<file path="src/rtl/cnn_maxpool_3x3_s2_pkg.sv">
// Shared definitions for the 3x3 / stride-2 / pad-1 float max-pool block.
// FpWidth is the IEEE-754 single-precision word width used by the CNN datapath.
package cnn_maxpool_3x3_s2_pkg;

   localparam int unsigned FpWidth = 32;

   // Role of the current input row in the vertical reduction.
   typedef enum logic [1:0] {
      RowFirst,  // row 0: seed the column buffer
      RowEven,   // even row > 0: fold into the column buffer
      RowOdd     // odd row: emit a pooled pixel, then reseed with this row
   } row_kind_e;

endpackage

</file>
<file path="src/rtl/cnn_maxpool_3x3_s2_if.sv">
// Pixel stream interface of the max-pool block.
//   valid_in / pxl_in        : input pixel stream (channel-major, raster order)
//   valid_out / pxl_out      : pooled pixel stream, one-cycle valid pulse per pixel
//   frame_done               : pulses with the last pooled pixel of the last channel
// master = pixel source / sink side, slave = the pooling block.
interface cnn_maxpool_3x3_s2_if
   import cnn_maxpool_3x3_s2_pkg::*;
#(
   parameter int unsigned DATA_WIDTH = FpWidth
) ();

   logic                  valid_in;
   logic [DATA_WIDTH-1:0] pxl_in;
   logic                  valid_out;
   logic [DATA_WIDTH-1:0] pxl_out;
   logic                  frame_done;

   modport master (
      output valid_in,
      output pxl_in,
      input  valid_out,
      input  pxl_out,
      input  frame_done
   );

   modport slave (
      input  valid_in,
      input  pxl_in,
      output valid_out,
      output pxl_out,
      output frame_done
   );

endinterface

</file>
<file path="src/rtl/cnn_maxpool_3x3_s2_fp_max.sv">
// Combinational maximum of two IEEE-754 floats using an ordered integer key:
// positive values get the sign bit flipped, negative values are fully inverted,
// so an unsigned compare of the keys orders the floats (-0 sorts below +0).
//   a_i   : stored operand, returned on a tie
//   b_i   : incoming operand
//   max_o : the larger of the two
module cnn_maxpool_3x3_s2_fp_max
   import cnn_maxpool_3x3_s2_pkg::*;
#(
   parameter int unsigned DATA_WIDTH = FpWidth
) (
   input  logic [DATA_WIDTH-1:0] a_i,
   input  logic [DATA_WIDTH-1:0] b_i,
   output logic [DATA_WIDTH-1:0] max_o
);

   logic [DATA_WIDTH-1:0] key_a;
   logic [DATA_WIDTH-1:0] key_b;

   always_comb begin
      key_a = a_i[DATA_WIDTH-1] ? ~a_i : {1'b1, a_i[DATA_WIDTH-2:0]};
      key_b = b_i[DATA_WIDTH-1] ? ~b_i : {1'b1, b_i[DATA_WIDTH-2:0]};
      // Strict compare keeps the stored operand on ties.
      max_o = (key_b > key_a) ? b_i : a_i;
   end

endmodule

</file>
<file path="src/rtl/cnn_maxpool_3x3_s2.sv">
// 3x3, stride-2, pad-1 max pooling over a streamed float feature map.
// The window is reduced separably: horizontally with a one-pixel carry plus a
// partial max (hacc), vertically with a half-width column buffer (vbuf). Padding
// is handled by never feeding out-of-image positions into a compare.
//   clk         : single clock, rising edge
//   reset       : synchronous active-high reset
//   bus (slave) : valid_in/pxl_in in, valid_out/pxl_out/frame_done out
module cnn_maxpool_3x3_s2
   import cnn_maxpool_3x3_s2_pkg::*;
#(
   parameter int unsigned DATA_WIDTH   = FpWidth,
   parameter int unsigned IMAGE_WIDTH  = 24,
   parameter int unsigned IMAGE_HEIGHT = 24,
   parameter int unsigned CHANNEL_NUM  = 64
) (
   input  logic                 clk,
   input  logic                 reset,
   cnn_maxpool_3x3_s2_if.slave  bus
);

   localparam int unsigned HalfW = IMAGE_WIDTH / 2;
   localparam int unsigned ColW  = $clog2(IMAGE_WIDTH);
   localparam int unsigned RowW  = $clog2(IMAGE_HEIGHT);
   localparam int unsigned ChW   = (CHANNEL_NUM > 1) ? $clog2(CHANNEL_NUM) : 1;
   // IMAGE_WIDTH is even, so col >> 1 needs exactly one bit less than col.
   localparam int unsigned OxW   = ColW - 1;

   logic [ColW-1:0]       col_q, col_d;
   logic [RowW-1:0]       row_q, row_d;
   logic [ChW-1:0]        ch_q, ch_d;
   logic [DATA_WIDTH-1:0] hacc_q, hacc_d;
   logic [DATA_WIDTH-1:0] carry_q, carry_d;
   logic [DATA_WIDTH-1:0] pxl_out_q, pxl_out_d;
   logic                  valid_out_q, valid_out_d;
   logic                  frame_done_q, frame_done_d;

   // No reset: row 0 of every channel writes each entry before it is read.
   logic [DATA_WIDTH-1:0] vbuf_q [HalfW];
   logic [OxW-1:0]        ox;
   logic                  vbuf_we;
   logic [DATA_WIDTH-1:0] vbuf_wdata;
   logic [DATA_WIDTH-1:0] vbuf_rdata;

   logic [DATA_WIDTH-1:0] hcar_max;  // max(carry, pixel): left half of the window row
   logic [DATA_WIDTH-1:0] h_max;     // full 3-wide row maximum
   logic [DATA_WIDTH-1:0] v_max;     // column buffer folded with the row maximum

   logic      last_col, last_row, last_ch;
   row_kind_e row_kind;

   assign ox         = col_q[ColW-1:1];
   assign vbuf_rdata = vbuf_q[ox];

   cnn_maxpool_3x3_s2_fp_max #(.DATA_WIDTH(DATA_WIDTH)) u_max_carry (
      .a_i   (carry_q),
      .b_i   (bus.pxl_in),
      .max_o (hcar_max)
   );

   cnn_maxpool_3x3_s2_fp_max #(.DATA_WIDTH(DATA_WIDTH)) u_max_row (
      .a_i   (hacc_q),
      .b_i   (bus.pxl_in),
      .max_o (h_max)
   );

   cnn_maxpool_3x3_s2_fp_max #(.DATA_WIDTH(DATA_WIDTH)) u_max_col (
      .a_i   (vbuf_rdata),
      .b_i   (h_max),
      .max_o (v_max)
   );

   always_comb begin
      last_col = (col_q == ColW'(IMAGE_WIDTH - 1));
      last_row = (row_q == RowW'(IMAGE_HEIGHT - 1));
      last_ch  = (ch_q == ChW'(CHANNEL_NUM - 1));
      if (row_q == '0) begin
         row_kind = RowFirst;
      end else if (row_q[0]) begin
         row_kind = RowOdd;
      end else begin
         row_kind = RowEven;
      end
   end

   always_comb begin
      col_d        = col_q;
      row_d        = row_q;
      ch_d         = ch_q;
      hacc_d       = hacc_q;
      carry_d      = carry_q;
      pxl_out_d    = pxl_out_q;
      valid_out_d  = 1'b0;
      frame_done_d = 1'b0;
      vbuf_we      = 1'b0;
      vbuf_wdata   = h_max;

      if (bus.valid_in) begin
         // Raster position counters.
         if (last_col) begin
            col_d = '0;
            if (last_row) begin
               row_d = '0;
               ch_d  = last_ch ? '0 : ch_q + ChW'(1);
            end else begin
               row_d = row_q + RowW'(1);
            end
         end else begin
            col_d = col_q + ColW'(1);
         end

         if (!col_q[0]) begin
            // Column 0 has no left neighbour, so the stale carry is ignored.
            hacc_d = (col_q == '0) ? bus.pxl_in : hcar_max;
         end else begin
            carry_d = bus.pxl_in;
            vbuf_we = 1'b1;
            unique case (row_kind)
               RowFirst: vbuf_wdata = h_max;
               RowEven:  vbuf_wdata = v_max;
               RowOdd: begin
                  // This row is also the top row of the next output window.
                  vbuf_wdata   = h_max;
                  pxl_out_d    = v_max;
                  valid_out_d  = 1'b1;
                  frame_done_d = last_row && last_col && last_ch;
               end
               default: vbuf_wdata = h_max;
            endcase
         end
      end
   end

   always_ff @(posedge clk) begin
      if (reset) begin
         col_q        <= '0;
         row_q        <= '0;
         ch_q         <= '0;
         hacc_q       <= '0;
         carry_q      <= '0;
         pxl_out_q    <= '0;
         valid_out_q  <= 1'b0;
         frame_done_q <= 1'b0;
      end else begin
         col_q        <= col_d;
         row_q        <= row_d;
         ch_q         <= ch_d;
         hacc_q       <= hacc_d;
         carry_q      <= carry_d;
         pxl_out_q    <= pxl_out_d;
         valid_out_q  <= valid_out_d;
         frame_done_q <= frame_done_d;
      end
   end

   always_ff @(posedge clk) begin
      if (vbuf_we) begin
         vbuf_q[ox] <= vbuf_wdata;
      end
   end

   assign bus.pxl_out    = pxl_out_q;
   assign bus.valid_out  = valid_out_q;
   assign bus.frame_done = frame_done_q;

endmodule

</file>
<file path="src/flat_wrapper.sv">
// flat-port wrapper written by rule: the top's interface ports become plain ports
module cnn_maxpool_3x3_s2_flat import cnn_maxpool_3x3_s2_pkg::*;
#(
   parameter int unsigned DATA_WIDTH   = FpWidth,
   parameter int unsigned IMAGE_WIDTH  = 24,
   parameter int unsigned IMAGE_HEIGHT = 24,
   parameter int unsigned CHANNEL_NUM  = 64
)
  (clk, reset, bus_valid_in, bus_pxl_in, bus_valid_out, bus_pxl_out, bus_frame_done);
  cnn_maxpool_3x3_s2_if #(.DATA_WIDTH(DATA_WIDTH)) bus_i ();
  input  logic clk;
  input  logic reset;
  input wire logic [$bits(bus_i.valid_in)-1:0] bus_valid_in;
  input wire logic [$bits(bus_i.pxl_in)-1:0] bus_pxl_in;
  output wire logic [$bits(bus_i.valid_out)-1:0] bus_valid_out;
  output wire logic [$bits(bus_i.pxl_out)-1:0] bus_pxl_out;
  output wire logic [$bits(bus_i.frame_done)-1:0] bus_frame_done;
  assign bus_i.valid_in = bus_valid_in;
  assign bus_i.pxl_in = bus_pxl_in;
  assign bus_valid_out = bus_i.valid_out;
  assign bus_pxl_out = bus_i.pxl_out;
  assign bus_frame_done = bus_i.frame_done;
  cnn_maxpool_3x3_s2 #(.DATA_WIDTH(DATA_WIDTH), .IMAGE_WIDTH(IMAGE_WIDTH), .IMAGE_HEIGHT(IMAGE_HEIGHT), .CHANNEL_NUM(CHANNEL_NUM)) u_core (.clk(clk), .reset(reset), .bus(bus_i));
endmodule
</file>
<file path="config.mk">
export PLATFORM = asap7
export DESIGN_NAME = cnn_maxpool_3x3_s2_flat
export DESIGN_NICKNAME = d
export VERILOG_FILES = /design/src/rtl/cnn_maxpool_3x3_s2_pkg.sv /design/src/rtl/cnn_maxpool_3x3_s2_if.sv /design/src/rtl/cnn_maxpool_3x3_s2_fp_max.sv /design/src/rtl/cnn_maxpool_3x3_s2.sv /design/src/flat_wrapper.sv
export SDC_FILE = /design/constraint.sdc
export NUM_CORES = 1
export LEC_CHECK = 0
export ABC_AREA = 1
export BUFFER_PORTS_ARGS = -buffer_cell BUFx4_ASAP7_75t_R
export CAP_MARGIN = 20
export CORE_ASPECT_RATIO = 1.75
export CORE_MARGIN = 1
export CORE_UTILIZATION = 50
export CORNER = TC
export CTS_CLUSTER_SIZE = 14
export DETAILED_ROUTE_END_ITERATION = 16
export HOLD_SLACK_MARGIN = 10.0
export PLACE_DENSITY = 0.76
export SLEW_MARGIN = 20
export SYNTH_ARGS = -nofsm -noshare
export SYNTH_HDL_FRONTEND = slang
export SYNTH_HIERARCHICAL = 1
export SYNTH_MINIMUM_KEEP_SIZE = 0
export SYNTH_SLANG_ARGS = --single-unit
</file>
<file path="constraint.sdc">
# times in ps, capacitances in fF
create_clock -name clk -period 970 [get_ports clk]
set_input_delay 145.5 -clock clk [delete_from_list [all_inputs] [get_ports clk]]
set_output_delay 145.5 -clock clk [all_outputs]
set_load 0.5 [all_outputs]
</file>
<file path="asap7_excerpts/config.mk">
# From asap7/config.mk (excerpt)
# The design's config.mk overrides what is set with ?=.
export DONT_USE_CELLS          = *x1p*_ASAP7* *xp*_ASAP7*
export DONT_USE_CELLS          += SDF* ICG*
export IO_PLACER_H             ?= M4
export IO_PLACER_V             ?= M5
export PLACE_DENSITY ?= 0.60
export MIN_ROUTING_LAYER       ?= M2
export MIN_CLK_ROUTING_LAYER   ?= M4
export MAX_ROUTING_LAYER       ?= M7
</file>
<file path="asap7_excerpts/tech.lef">
# From asap7/lef/asap7_tech_1x_201209.lef (excerpt)
LAYER M2
  TYPE ROUTING ;
  DIRECTION HORIZONTAL ;
  WIDTH 0.018 ;
  PITCH 0.045 0.036 ;
END M2
LAYER M3
  TYPE ROUTING ;
  DIRECTION VERTICAL ;
  PITCH 0.036 ;
  WIDTH 0.018 ;
END M3
LAYER M4
  TYPE ROUTING ;
  DIRECTION HORIZONTAL ;
  PITCH 0.048 ;
  WIDTH 0.024 ;
END M4
LAYER M5
  TYPE ROUTING ;
  DIRECTION VERTICAL ;
  PITCH 0.048 ;
  WIDTH 0.024 ;
END M5
LAYER M6
  TYPE ROUTING ;
  DIRECTION HORIZONTAL ;
  PITCH 0.064 ;
  WIDTH 0.032 ;
END M6
LAYER M7
  TYPE ROUTING ;
  DIRECTION VERTICAL ;
  PITCH 0.064 ;
  WIDTH 0.032 ;
  TYPE ROUTING ;
  DIRECTION VERTICAL ;
END M7
# From asap7/lef/asap7sc7p5t_28_R_1x_220121a.lef (excerpt)
SITE asap7sc7p5t
  CLASS CORE ;
  SIZE 0.054 BY 0.270 ;
END asap7sc7p5t
</file>
<file path="asap7_excerpts/setRC.tcl">
# From asap7/setRC.tcl (excerpt)
# Resistance in kohm and capacitance in fF, per um of wire. Final timing uses extracted values instead.
set_layer_rc -layer M2 -resistance 4.62311E-02 -capacitance 1.84542E-01
set_layer_rc -layer M3 -resistance 3.63251E-02 -capacitance 1.53955E-01
set_layer_rc -layer M4 -resistance 2.03083E-02 -capacitance 1.89434E-01
set_layer_rc -layer M5 -resistance 1.93005E-02 -capacitance 1.71593E-01
set_layer_rc -layer M6 -resistance 1.18619E-02 -capacitance 1.76146E-01
set_layer_rc -layer M7 -resistance 1.25311E-02 -capacitance 1.47030E-01
set_wire_rc -signal -resistance 3.23151E-02 -capacitance 1.73323E-01
set_wire_rc -clock -resistance 5.13971E-02 -capacitance 1.44549E-01
</file>
<file path="asap7_excerpts/cells.lib">
/* Parts of the Liberty data used for synthesis and timing (excerpt, values as in the source). It
   holds, for a selection of cell families, the type with the most total area after synthesis (run
   1). Some cells of the worst setup path after layout (run 1) are included. Delay tables are given
   for some arcs of that path, cut to the rows and columns near its slews and loads. Of an arc's
   conditions, only those that set its delay on the path are kept. Units and nominal conditions, the
   same in each file, are given once. Everything else is left out. */
/* asap7/lib/NLDM/asap7sc7p5t_AO_RVT_TT_nldm_211120.lib.gz */
library (asap7sc7p5t_AO_RVT_TT_nldm_211120) {
  delay_model : table_lookup;
  capacitive_load_unit (1,ff);
  leakage_power_unit : "1pW";
  time_unit : "1ps";
  voltage_unit : "1V";
  nom_temperature : 25;
  nom_voltage : 0.7;
  operating_conditions (PVT_0P7V_25C) {
    process : 1;
    temperature : 25;
    voltage : 0.7;
  }
  cell (AO21x1_ASAP7_75t_R) {
    area : 0.08748;
    leakage_power () {
      value : 121.333;
    }
    pin (Y) {
      direction : output;
      function : "(A1 * A2) + (B)";
      max_capacitance : 46.08;
    }
    pin (A1) {
      direction : input;
      capacitance : 0.556025;
      rise_capacitance : 0.556025;
      fall_capacitance : 0.547479;
    }
    pin (A2) {
      direction : input;
      capacitance : 0.57002;
      rise_capacitance : 0.57002;
      fall_capacitance : 0.56961;
    }
    pin (B) {
      direction : input;
      capacitance : 0.570737;
      rise_capacitance : 0.56451;
      fall_capacitance : 0.570737;
    }
  }
}
/* asap7/lib/NLDM/asap7sc7p5t_INVBUF_RVT_TT_nldm_220122.lib.gz */
library (asap7sc7p5t_INVBUF_RVT_TT_nldm_211120) {
  lu_table_template (delay_template_7x7_x1) {
    variable_1 : input_net_transition;
    variable_2 : total_output_net_capacitance;
  }
  cell (BUFx6f_ASAP7_75t_R) {
    area : 0.1458;
    pin (Y) {
      direction : output;
      function : "A";
      max_capacitance : 184.32;
      timing () {
        related_pin : "A";
        timing_sense : positive_unate;
        timing_type : combinational;
        cell_fall (delay_template_7x7_x1) {
          index_1 ("20, 40, 80");
          index_2 ("23.04, 46.08");
          values ( \
            "33.9522, 46.7578", \
            "40.2615, 53.0502", \
            "49.1103, 61.9839" \
          );
        }
      }
    }
    pin (A) {
      direction : input;
      capacitance : 1.20287;
      rise_capacitance : 1.20169;
      fall_capacitance : 1.20287;
    }
  }
}
/* asap7/lib/NLDM/asap7sc7p5t_OA_RVT_TT_nldm_211120.lib.gz */
library (asap7sc7p5t_OA_RVT_TT_nldm_211120) {
  lu_table_template (delay_template_7x7_x1) {
    variable_1 : input_net_transition;
    variable_2 : total_output_net_capacitance;
  }
  cell (OAI21x1_ASAP7_75t_R) {
    area : 0.11664;
    leakage_power () {
      value : 140.085;
    }
    pin (Y) {
      direction : output;
      function : "(!A1 * !A2) + (!B)";
      max_capacitance : 46.08;
      timing () {
        related_pin : "A2";
        timing_sense : negative_unate;
        timing_type : combinational;
        cell_fall (delay_template_7x7_x1) {
          index_1 ("40, 80, 160, 320");
          index_2 ("0.72, 1.44");
          values ( \
            "14.0621, 16.9359", \
            "17.9028, 21.7487", \
            "22.6691, 27.8013", \
            "28.2211, 35.3071" \
          );
        }
      }
    }
    pin (A1) {
      direction : input;
      capacitance : 1.1124;
      rise_capacitance : 1.1124;
      fall_capacitance : 1.09705;
    }
    pin (A2) {
      direction : input;
      capacitance : 0.952497;
      rise_capacitance : 0.952497;
      fall_capacitance : 0.952422;
    }
    pin (B) {
      direction : input;
      capacitance : 1.25069;
      rise_capacitance : 1.24855;
      fall_capacitance : 1.25069;
    }
  }
}
/* asap7/lib/NLDM/asap7sc7p5t_SEQ_RVT_TT_nldm_220123.lib */
library (asap7sc7p5t_SEQ_RVT_TT_nldm_220123) {
  cell (DFFHQNx1_ASAP7_75t_R) {
    area : 0.2916;
    leakage_power () {
      value : 229.737;
    }
    pin (QN) {
      direction : output;
      function : "IQN";
      max_capacitance : 46.08;
    }
    pin (CLK) {
      direction : input;
      capacitance : 0.474736;
      rise_capacitance : 0.474467;
      fall_capacitance : 0.474736;
    }
    pin (D) {
      direction : input;
      capacitance : 0.558822;
      rise_capacitance : 0.558822;
      fall_capacitance : 0.555706;
    }
    ff (IQN,IQNN) {
      clocked_on : "CLK";
      next_state : "!D";
    }
  }
}
/* asap7/lib/NLDM/asap7sc7p5t_SIMPLE_RVT_TT_nldm_211120.lib.gz */
library (asap7sc7p5t_SIMPLE_RVT_TT_nldm_211120) {
  lu_table_template (delay_template_7x7_x1) {
    variable_1 : input_net_transition;
    variable_2 : total_output_net_capacitance;
  }
  cell (NOR2x1_ASAP7_75t_R) {
    area : 0.08748;
    pin (Y) {
      direction : output;
      function : "(!A * !B)";
      max_capacitance : 46.08;
      timing () {
        related_pin : "A";
        timing_sense : negative_unate;
        timing_type : combinational;
        cell_fall (delay_template_7x7_x1) {
          index_1 ("20, 40");
          index_2 ("0.72, 1.44, 2.88, 5.76");
          values ( \
            "13.661, 16.4268, 21.2972, 30.6636", \
            "18.1092, 21.9899, 28.065, 37.7846" \
          );
        }
      }
    }
    pin (A) {
      direction : input;
      capacitance : 1.00136;
      rise_capacitance : 0.963743;
      fall_capacitance : 1.00136;
    }
    pin (B) {
      direction : input;
      capacitance : 1.01718;
      rise_capacitance : 1.01718;
      fall_capacitance : 1.01471;
    }
  }
  cell (XOR2x2_ASAP7_75t_R) {
    area : 0.16038;
    leakage_power () {
      value : 239.295;
    }
    pin (Y) {
      direction : output;
      function : "(A * !B) + (!A * B)";
      max_capacitance : 92.16;
      timing () {
        related_pin : "B";
        timing_sense : negative_unate;
        timing_type : combinational;
        when : "A";
        cell_rise (delay_template_7x7_x1) {
          index_1 ("20, 40");
          index_2 ("1.44, 2.88, 5.76");
          values ( \
            "37.7394, 41.5295, 48.0387", \
            "43.6157, 47.4716, 53.9766" \
          );
        }
      }
    }
    pin (A) {
      direction : input;
      capacitance : 0.920837;
      rise_capacitance : 0.839147;
      fall_capacitance : 0.920837;
    }
    pin (B) {
      direction : input;
      capacitance : 0.972031;
      rise_capacitance : 0.972031;
      fall_capacitance : 0.964337;
    }
  }
}
</file>
# == Word-level counts from Yosys, hierarchy flattened ==
# Memory sizes are Yosys's and may differ from the RTL's. A register that Yosys moved wholly into a read port is not among the register bits.
# Index checks and enable logic that the tools add are counted.
# totals
n_memories,1
latch_bits,0
ramBits,384
out_inout_bits,34
mem_bits_ro,0
register_bits,114
inputBits,35
elab_cells,63
# mem_list
memory,words,word_bits,rd,rd_ports_with_merged_regs,wr,line_no,text
u_core.vbuf_q,12,32,1,1,1,cnn_maxpool_3x3_s2.sv:38,logic [DATA_WIDTH-1:0] vbuf_q [HalfW];
# op_classes
n_bitwise,8
n_eq_ne,5
n_shift,0
multipliers,0
reduce_logical,11
div_mod_pow,0
n_addsub,3
magnitude_cmp,3
n_mux,24
# ops
op,n
$mux W32,12
$not A32 Y32,5
$gt A32 B32 Y1,3
$add A5 B1 Y5 const B,2
$eq A5 B5 Y1 const B,2
$logic_not A5 Y1,2
$mux W5,2
$mux W4,2
$add A6 B1 Y6 const B,1
$eq A6 B6 Y1 const B,1
$mux W6,1
$reduce_and A2 Y1,3
$reduce_and A3 Y1,2
$mux W1,5
$mux W2,2
$reduce_or A4 Y1,1
$not A1 Y1,3
$reduce_or A3 Y1,1
$eq A2 B1 Y1 const B,1
$eq A2 B2 Y1 const B,1
$logic_and A1 B1 Y1,2

# == Longest topological paths before layout ==
# Gate-level depths: netlist (run 1).
# depth
ltp_word,11
mapped_depth,32
ltp_nobuf,27

# == Cells and area by module ==
# The synthesis (run 1) kept the hierarchy.
# by_module_without_submodules
module,area_per_inst_um2,cells_each,seq_area_each_um2,instances
cnn_maxpool_3x3_s2,361.220,2774,146.383,1
cnn_maxpool_3x3_s2_fp_max,52.648,414,0.000,3

# == Worst setup path after synthesis (run 1) ==
# Ideal clock, no wire load.
# synth_path
kind,input to register
from,input port bus_pxl_in[31]
to,memory u_core/vbuf_q[7][30] (netlist bit)
slack_ps,200.8
n_path_buf,5
required_time_ps,948.6
setup_ps,21.4
path_stages,28
t_arrival_ps,747.8
cell_sequence,BUFx6f > BUFx6f > XOR2x2 > XNOR2x2 > NOR2x1 > NAND2x1 > INVx1 > AND3x1 > NAND2x2 > INVx4 > BUFx12f > OAI21x1 > NAND2x2 > XNOR2x2 > NAND2x1 > NAND2x1 > NOR2x1 > NAND2x1 > INVx2 > AND2x2 > NAND2x1 > OAI21x1 > BUFx3 > NAND3x1 > NAND2x2 > OAI21x1 > BUFx6f > OAI21x1
# synth_between
elab_chain_cells,11
# synth_rtl
element,line_no,text
"start, declared",flat_wrapper.sv:14,input wire logic [$bits(bus_i.pxl_in)-1:0] bus_pxl_in;
$not A32 Y32,cnn_maxpool_3x3_s2_fp_max.sv:22,"key_b = b_i[DATA_WIDTH-1] ? ~b_i : {1'b1, b_i[DATA_WIDTH-2:0]};"
$mux W32 *,cnn_maxpool_3x3_s2_fp_max.sv:22,
$gt A32 B32 Y1 *,cnn_maxpool_3x3_s2_fp_max.sv:24,max_o = (key_b > key_a) ? b_i : a_i;
$mux W32 *,cnn_maxpool_3x3_s2_fp_max.sv:24,
net u_core.h_max[30],cnn_maxpool_3x3_s2.sv:45,logic [DATA_WIDTH-1:0] h_max;
$not A32 Y32,cnn_maxpool_3x3_s2_fp_max.sv:22,
$mux W32,cnn_maxpool_3x3_s2_fp_max.sv:22,
$gt A32 B32 Y1,cnn_maxpool_3x3_s2_fp_max.sv:24,
$mux W32 *,cnn_maxpool_3x3_s2_fp_max.sv:24,
net u_core.v_max[30],cnn_maxpool_3x3_s2.sv:46,logic [DATA_WIDTH-1:0] v_max;
$mux W32 *,cnn_maxpool_3x3_s2.sv:117,unique case (row_kind)
$mux W32 *,cnn_maxpool_3x3_s2.sv:111,if (!col_q[0]) begin
$mux W32 *,cnn_maxpool_3x3_s2.sv:97,if (bus.valid_in) begin
"end, declared",cnn_maxpool_3x3_s2.sv:38,
# Mark *: on every way through the listed nets, which the timed path passes. The rest lies on a longest branch.

# == Final worst setup path (run 1) ==
# layout_path
from,register u_core.hacc_q[31]
to,memory u_core/vbuf_q[5][15] (netlist bit)
# layout_between
elab_chain_cells,11
# layout_rtl
element,line_no,text
"start, declared",cnn_maxpool_3x3_s2.sv:31,"logic [DATA_WIDTH-1:0] hacc_q, hacc_d;"
"start signal, assigned",cnn_maxpool_3x3_s2.sv:138,hacc_q <= '0;
"start signal, assigned",cnn_maxpool_3x3_s2.sv:147,hacc_q <= hacc_d;
$not A32 Y32,cnn_maxpool_3x3_s2_fp_max.sv:21,"key_a = a_i[DATA_WIDTH-1] ? ~a_i : {1'b1, a_i[DATA_WIDTH-2:0]};"
$mux W32 *,cnn_maxpool_3x3_s2_fp_max.sv:21,
$gt A32 B32 Y1 *,cnn_maxpool_3x3_s2_fp_max.sv:24,
$mux W32 *,cnn_maxpool_3x3_s2_fp_max.sv:24,
net u_core.h_max[19],cnn_maxpool_3x3_s2.sv:45,
$not A32 Y32,cnn_maxpool_3x3_s2_fp_max.sv:22,
$mux W32 *,cnn_maxpool_3x3_s2_fp_max.sv:22,
$gt A32 B32 Y1 *,cnn_maxpool_3x3_s2_fp_max.sv:24,
$mux W32 *,cnn_maxpool_3x3_s2_fp_max.sv:24,
net u_core.v_max[15],cnn_maxpool_3x3_s2.sv:46,
$mux W32 *,cnn_maxpool_3x3_s2.sv:117,
$mux W32 *,cnn_maxpool_3x3_s2.sv:111,
$mux W32 *,cnn_maxpool_3x3_s2.sv:97,
# Marked as above.

# == Use of the excerpt's cells after synthesis (run 1) ==
# synth_cells_by_type
cell,n,total_area_um2
DFFHQNx1,502,146.383
OAI21x1,697,81.298
AO21x1,462,40.416
XOR2x2,184,29.510
NOR2x1,189,16.534
BUFx6f,57,8.311
other types (27),1925,196.713
all cells,4016,519.165

# == Worst setup path after layout (run 1), arc by arc ==
# Extracted parasitics: loads include the wires, and delays are computed at the effective capacitance, not at the whole load.
# layout_path_start
kind,register to register
launch_clock_arrival_ps,100.5
# layout_arcs
cell,pins,edge_in_out,input_wire_delay_ps,input_transition_ps,load_fF,cell_delay_ps
DFFHQNx1,CLK->QN,rise->fall,0.0,14.5,2.07,57.4
INVx2,A->Y,fall->rise,0.3,30.2,14.70,41.3
BUFx6f,A->Y,rise->rise,1.7,71.6,25.91,40.6
XNOR2x2,A->Y,rise->fall,12.4,60.8,2.34,48.7
XNOR2x2,B->Y,fall->fall,0.3,16.0,1.10,28.0
NOR2x1,B->Y,fall->rise,0.1,10.7,2.08,15.4
NAND2x2,B->Y,rise->fall,0.2,22.9,3.60,14.8
NOR2x1,A->Y,fall->rise,0.6,18.3,3.28,23.1
AND3x1,B->Y,rise->rise,0.9,34.3,2.75,38.5
NAND2x2,B->Y,rise->fall,0.7,30.9,3.67,16.8
BUFx6f,A->Y,fall->fall,0.2,20.2,41.35,36.6
NAND3x1,C->Y,fall->rise,19.2,81.6,2.13,45.7
NAND2x2,B->Y,rise->fall,0.2,45.8,4.47,20.7
XOR2x2,B->Y,fall->rise,1.1,27.6,4.90,48.0
XOR2x1,A->Y,rise->rise,0.7,31.6,1.12,26.5
NOR2x1,A->Y,rise->fall,0.1,20.2,2.18,19.0
NAND2x1,A->Y,fall->rise,0.1,21.9,6.06,36.5
NOR2x1,B->Y,rise->fall,3.3,64.2,1.15,21.3
NAND2x1,B->Y,fall->rise,0.1,22.3,1.20,16.2
OAI21x1,A1->Y,rise->fall,0.1,17.8,10.97,38.5
BUFx6f,A->Y,fall->fall,2.3,77.7,23.41,41.7
NAND3x1,A->Y,fall->rise,17.9,65.6,2.09,33.5
NAND2x2,B->Y,rise->fall,0.2,44.8,1.81,14.4
OAI21x1,A1->Y,fall->rise,0.1,16.8,13.67,63.2
OAI21x1,A2->Y,rise->fall,2.9,155.4,0.83,23.2
# layout_capture
t_arrival_ps,975.5
required_time_ps,1051.8
slack_ps,76.2

==> results.cfg, run 1 <==
[logic_synthesis]
synth_cell_types = 33
synthCells = 4016
avgSynthCellArea_um2 = 0.1293
ys_seq_area_share_pct = 28.20
ys.flop_type = DFFHQNx1
synthTopCellsByArea = DFFHQNx1 (28%), OAI21x1 (16%), AO21x1 (7.8%)
synth_top_area_share_pct = 28.20
synth_top_area_cell = DFFHQNx1
syn_area_um2 = 519.2
yosys_warnings = 36
syn_nets = 4051
synth-async-reset-ratio_pct = 0
ys_seq_elements = 502

[die]
rows = 157
die_area_um2 = 1176
io_pins = 69
initial_utilization_pct = 50.40
coreArea_um2 = 1030
dieWidth_um = 26.36
die_y_um = 44.63

[power_and_ir_drop]
power_leakage_uw = 0.4674
p_comb_share_pct = 43.3
power_frac_seq_pct = 32.6
p_int_uw = 1344
power.share.clock_pct = 24.1
p_sw_uw = 834.1
power_density_nw_per_um2 = 4167
irDropWorstVdd_uv = 1844
sw_frac_of_total_pct = 38.29

[route]
wl_m3_um = 6604
drt-m2-wl_um = 3775
drc = 0
wl_um = 11700
dr_wl_m4_um = 1000
drt_first_pass_iters = 4
drt_iter0_drc = 583
wire_per_inst_um = 2.796
postRouteAntennaNets = 0
viasPerCell = 8.172
top_layer_used = M6
vias = 34180

[clock_network]
cts_hold_buf = 0
cts_sinks = 502
clock_latency_ps = 102
cts_tree = built
cts_setup_buffers = 0
clk_path_buf_depth = 3
cts_made_buffers = 41
cts_root_buf = BUFx8
h-tree-depth = 2
cts_resized = 0
clk_pin_slew_ps = 15

[layout]
drive_gt1_share_pct = 23.29
layout_common_cells = OAI21x1 (697), DFFHQNx1 (498), AO21x1 (462)
layoutNonFillerInstCount = 4183
final_area_um2 = 522.7
syn2layout_area_growth_pct = 0.6796
nNetsFinal = 3896
antenna_cells = 0
final_common_cell = OAI21x1

[global_routing]
grt_overflow_total = 0
grt_pass1_vias = 31340
grt_max_degree = 68
grt_pass1_wl_um = 17470
grt_use_total_pct = 11.74

[sta]
finalWorstSetupSlack_ps = 76.25
setup_viol = 0
min_period_ps = 893.8
skew_ps = 11.89
rsz0062_at_grt = no
fmaxAchievable_ghz = 1.119
slew-limit-headroom_pct = 21.38
slew_viol_final = 0
tns_ps = 0
finalHoldViolCount = 0
finalCritPeriodShare_pct = 92.14
worst_pin_slew_ps = 251.6

[place]
place_congestion = 0.5789
port_buffers = 68
hpwl_um = 7628
post_dp_cell_area_um2 = 508.6
dp_cells = 4132
pre_cts_slack_ps = 34.69

[critical_path]
worstPathRequired_ps = 1052
cp_max_fo = 31
arrival_ps = 976
r2r-end = u_core/vbuf_q[5][15]
slowest_stage = OAI21x1
r2r_slack_ps = 76
cp-start-kind = flop
worstSetupPathType = flop to flop
critPathCaptureType = flop
crit_path_max_incr_delay_ps = 63
worstReg2RegStart = u_core/hacc_q[31]
cp_cell_sequence = INVx2 -> BUFx6f -> XNOR2x2 -> XNOR2x2 -> NOR2x1 -> NAND2x2 -> NOR2x1 -> AND3x1 -> NAND2x2 -> BUFx6f -> NAND3x1 -> NAND2x2 -> XOR2x2 -> XOR2x1 -> NOR2x1 -> NAND2x1 -> NOR2x1 -> NAND2x1 -> OAI21x1 -> BUFx6f -> NAND3x1 -> NAND2x2 -> OAI21x1 -> OAI21x1
r2r_cells = 24

[min_path]
min_path_cells = 2
whs_endpoint = u_core/vbuf_q[3][21]
hold_start = u_core/vbuf_q[3][21]
hold_path_class = flop to flop

[run_status]
status = finished, final reports clean

[run]
maxCapViolations = 0
[registers in the layout (all words and copies together) (netlist names), named ones only]
signal                 flops
u_core/hacc_q             32
u_core/bus.pxl_out        32
u_core/row_q               5
u_core/carry_q            32
u_core/ch_q                6
u_core/bus.frame_done      1
u_core/bus.valid_out       1
u_core/col_q               5
u_core/vbuf_q            384
[routing by layer]
metal	global-route usage [%]	up-vias
M1	-	12850
M2	23.49	19340
M3	28.27	1789
M4	2.001	204
M5	2.311	8
M6	0	0
M7	0	-
[power groups by stage]
stage / Combinational [uW] / Clock [uW] / Sequential, uW
after detailed placement: 938 / 0 / 728
after floorplan: 880 / 0 / 724
after global routing: 978 / 545 / 712
after global placement: 930 / 0 / 727
final: 943 / 524 / 711
after CTS: 940 / 527 / 711
[kinds of logic after synthesis]
family,share of synthesized area (%)
xor gates and xnor gates,10.89
and+or+nand+nor,17.00
buffers and inverters,9.304
AOI/OAI and AO/OA,34.61
DFF,28.20
[synthesized netlist by cell type, types with 5 or more instances]
master / number
OAI21x1: 697
DFFHQNx1: 502
AO21x1: 462
NAND2x1: 334
AOI21x1: 322
INVx1: 301
BUFx2: 203
OA21x2: 193
NOR2x1: 189
XOR2x2: 184
XNOR2x2: 126
NAND2x2: 115
NAND3x1: 101
AND2x2: 57
BUFx6f: 57
BUFx3: 45
XOR2x1: 30
BUFx12f: 24
AND3x1: 19
INVx2: 9
XNOR2x1: 9
BUFx4f: 7
OR2x2: 7
OAI22x1: 5
[critical path: cells and delay by family, from the launching register on]
kind                      cells  cell delay [ps]
AOI/OAI and AO/OA             3              125
xor gates and xnor gates      4              151
buffers and inverters         4              160
DFF                           1               57
and+or+nand+nor              13              316
[final cells by class]
type,instances,area [um2]
fillers,5118,507.4
clock buffers,49,13.30
multi-input cells,2863,324.5
inverters,314,14.16
clock inverters,2,0.8165
well taps,314,9.156
flip-flops and latches,502,146.5
repair buffers,139,14.32
[stage by stage]
| stage | util (%) | total power [uW] | hold slack [ps] |
|---|---|---|---|
| finish | 50.74 | 2178 | 62.71 |
| global route | 50.74 | 2236 | 64.68 |
| CTS | 50.74 | 2178 | 62.77 |
| detailed placement | 49.37 | 1666 | 60.34 |
| global placement | 49.34 | 1657 | 59.86 |
| floorplan | - | 1604 | 60.00 |
[how the worst max path moves through the flow]
stage                           start                     to  cells past startpoint
global route        u_core/hacc_q[31]   u_core/vbuf_q[4][19]                     25
floorplan              bus_pxl_in[31]   u_core/vbuf_q[7][30]                     28
detailed placement     bus_pxl_in[31]   u_core/vbuf_q[0][28]                     25
finish              u_core/hacc_q[31]   u_core/vbuf_q[5][15]                     24
CTS                 u_core/hacc_q[31]  u_core/vbuf_q[11][13]                     24
global placement       bus_pxl_in[31]   u_core/vbuf_q[1][19]                     25
Power figures use the tool's default switching activity.
==> run 2, diff against run 1 <==
clock period = 1080 ps   (was 970 ps; I/O delays follow)
==> results.cfg, run 2 (synthesis results as in run 1) <==
[die]
die_area_um2 = 1176
rows = 157
initial_utilization_pct = 50.40
dieWidth_um = 26.36
io_pins = 69
coreArea_um2 = 1030
die_y_um = 44.63

[min_path]
hold_start = u_core/vbuf_q[3][4]
hold_path_class = flop to flop
min_path_cells = 2

[critical_path]
cp_cell_sequence = INVx2 -> BUFx6f -> XOR2x2 -> XOR2x1 -> NOR2x1 -> NAND2x2 -> NOR2x1 -> AND3x1 -> NAND2x2 -> BUFx3 -> NAND3x1 -> NAND2x2 -> XOR2x2 -> XNOR2x2 -> NOR2x1 -> NAND2x2 -> NOR2x1 -> AND3x1 -> NAND2x2 -> BUFx6f -> NAND3x1 -> NAND2x2 -> OAI21x1 -> OAI21x1
slowest_stage = OAI21x1
worstSetupPathType = flop to flop
cp_top_family = simple AND/OR/NAND/NOR gates
r2r_cells = 24
cp-start-kind = flop
r2r-end = u_core/vbuf_q[10][15]
cp_max_fo = 36
critPathLaunch = u_core/hacc_q[31]
endpoint = u_core/vbuf_q[10][15]
cpMostUsedCell = NAND2x2
critPathCaptureType = flop
worstPathRequired_ps = 1164
path_depth = 24
arrival_ps = 1030
crit_path_max_incr_delay_ps = 62
critPathBufInv = 4
r2r_slack_ps = 134
worstReg2RegStart = u_core/hacc_q[31]

[route]
viasPerCell = 8.108
drt_iter0_drc = 554
dr_wl_m4_um = 1064
drt-m2-wl_um = 3644
vias = 33880
drt_first_pass_iters = 4
wire_per_inst_um = 2.773
wl_um = 11580
postRouteAntennaNets = 0
drc = 0
wl_m3_um = 6552

[place]
place_congestion = 0.5722
pre_cts_slack_ps = 81.39
port_buffers = 68
hpwl_um = 7551

[layout]
seq_area_um2 = 146.5
fillers = 5122
syn2layout_area_growth_pct = 0.5617
nNetsFinal = 3891
largest_register = u_core/vbuf_q
drive_gt1_share_pct = 23.19
post-route-util_pct = 50.68
final_common_cell = OAI21x1
layout_common_cells = OAI21x1 (697), DFFHQNx1 (498), AO21x1 (462)
multi_input_area_um2 = 324.5
largest_reg_flops = 384
antenna_cells = 0

[clock_network]
clk_pin_slew_ps = 15
cts_sinks = 502
clk_path_buf_depth = 3
cts_root_buf = BUFx8
h-tree-depth = 2
cts_setup_buffers = 0
cts_made_buffers = 41
cts_tree = built
cts_hold_buf = 0
clock_latency_ps = 103
cts_resized = 0

[sta]
slew_viol_final = 0
setup_viol = 0
fmaxAchievable_ghz = 1.057
finalCritPeriodShare_pct = 87.61
tns_ps = 0
whs_ps = 63.19
finalWorstSetupSlack_ps = 133.8
worst_pin_slew_ps = 243.8
min_period_ps = 946.2
rsz0062_at_grt = no
slew-limit-headroom_pct = 23.82
finalHoldViolCount = 0
skew_ps = 12.24

[power_and_ir_drop]
power_frac_seq_pct = 32.7
sw_frac_of_total_pct = 38.26
p_comb_share_pct = 43.1
irDropWorstVdd_uv = 1823
p_sw_uw = 745.7
power_leakage_uw = 0.4666
power.share.clock_pct = 24.2
p_int_uw = 1203
power_uw = 1949
power_density_nw_per_um2 = 3734

[global_routing]
grt_max_degree = 118
grt_overflow_total = 0
grt_pass1_vias = 31530
grt_use_total_pct = 11.72
grt_pass1_wl_um = 17490

[run]
maxCapViolations = 0

[run_status]
status = finished, final reports clean
[run 2: final cells by class]
class	count	share of cell area, %
sequential	502	28.06
timing repair buffer	134	2.625
clock buffer	49	2.547
multi-input combinational	2863	62.15
tap	314	1.754
inverter	314	2.712
clock inverter	2	0.1564
[run 2: worst min-delay path by stage]
stage	endpoint
6_report	u_core/vbuf_q[3][4]
5_1_grt	u_core/vbuf_q[0][10]
4_1_cts	u_core/vbuf_q[3][14]
3_5_place_dp	flop
3_3_place_gp	flop
2_1_floorplan	flop
[run 2: power by group through the flow]
stage	Clock (uW)	Combinational (uW)	Sequential [uW]
2_1_floorplan	0	791	650
3_3_place_gp	0	830	653
3_5_place_dp	0	837	654
4_1_cts	474	839	638
5_1_grt	490	875	639
6_report	471	840	638
[run 2: per-stage QoR]
step | instances | area (um2)
floorplan | 4016 | 519.2
global placement | 4123 | 507.4
detailed placement | 4125 | 507.7
CTS | 4176 | 521.8
global route | 4178 | 522.1
finish | 4178 | 522.1
[run 2: layer usage]
| metal | part of all wire, % | up-vias | track usage (%) |
|---|---|---|---|
| M1 | - | 12840 | - |
| M2 | 31 | 19080 | 23.19 |
| M3 | 57 | 1733 | 28.32 |
| M4 | 9.2 | 222 | 2.083 |
| M5 | 2.8 | 4 | 2.315 |
| M6 | 0.017 | 0 | 0.02620 |
| M7 | 0 | - | 0 |
[run 2: worst min-delay path, stage by stage (launching register included)]
cell and delay, ps:
DFFHQNx1 51, AO21x1 18, OAI21x1 7
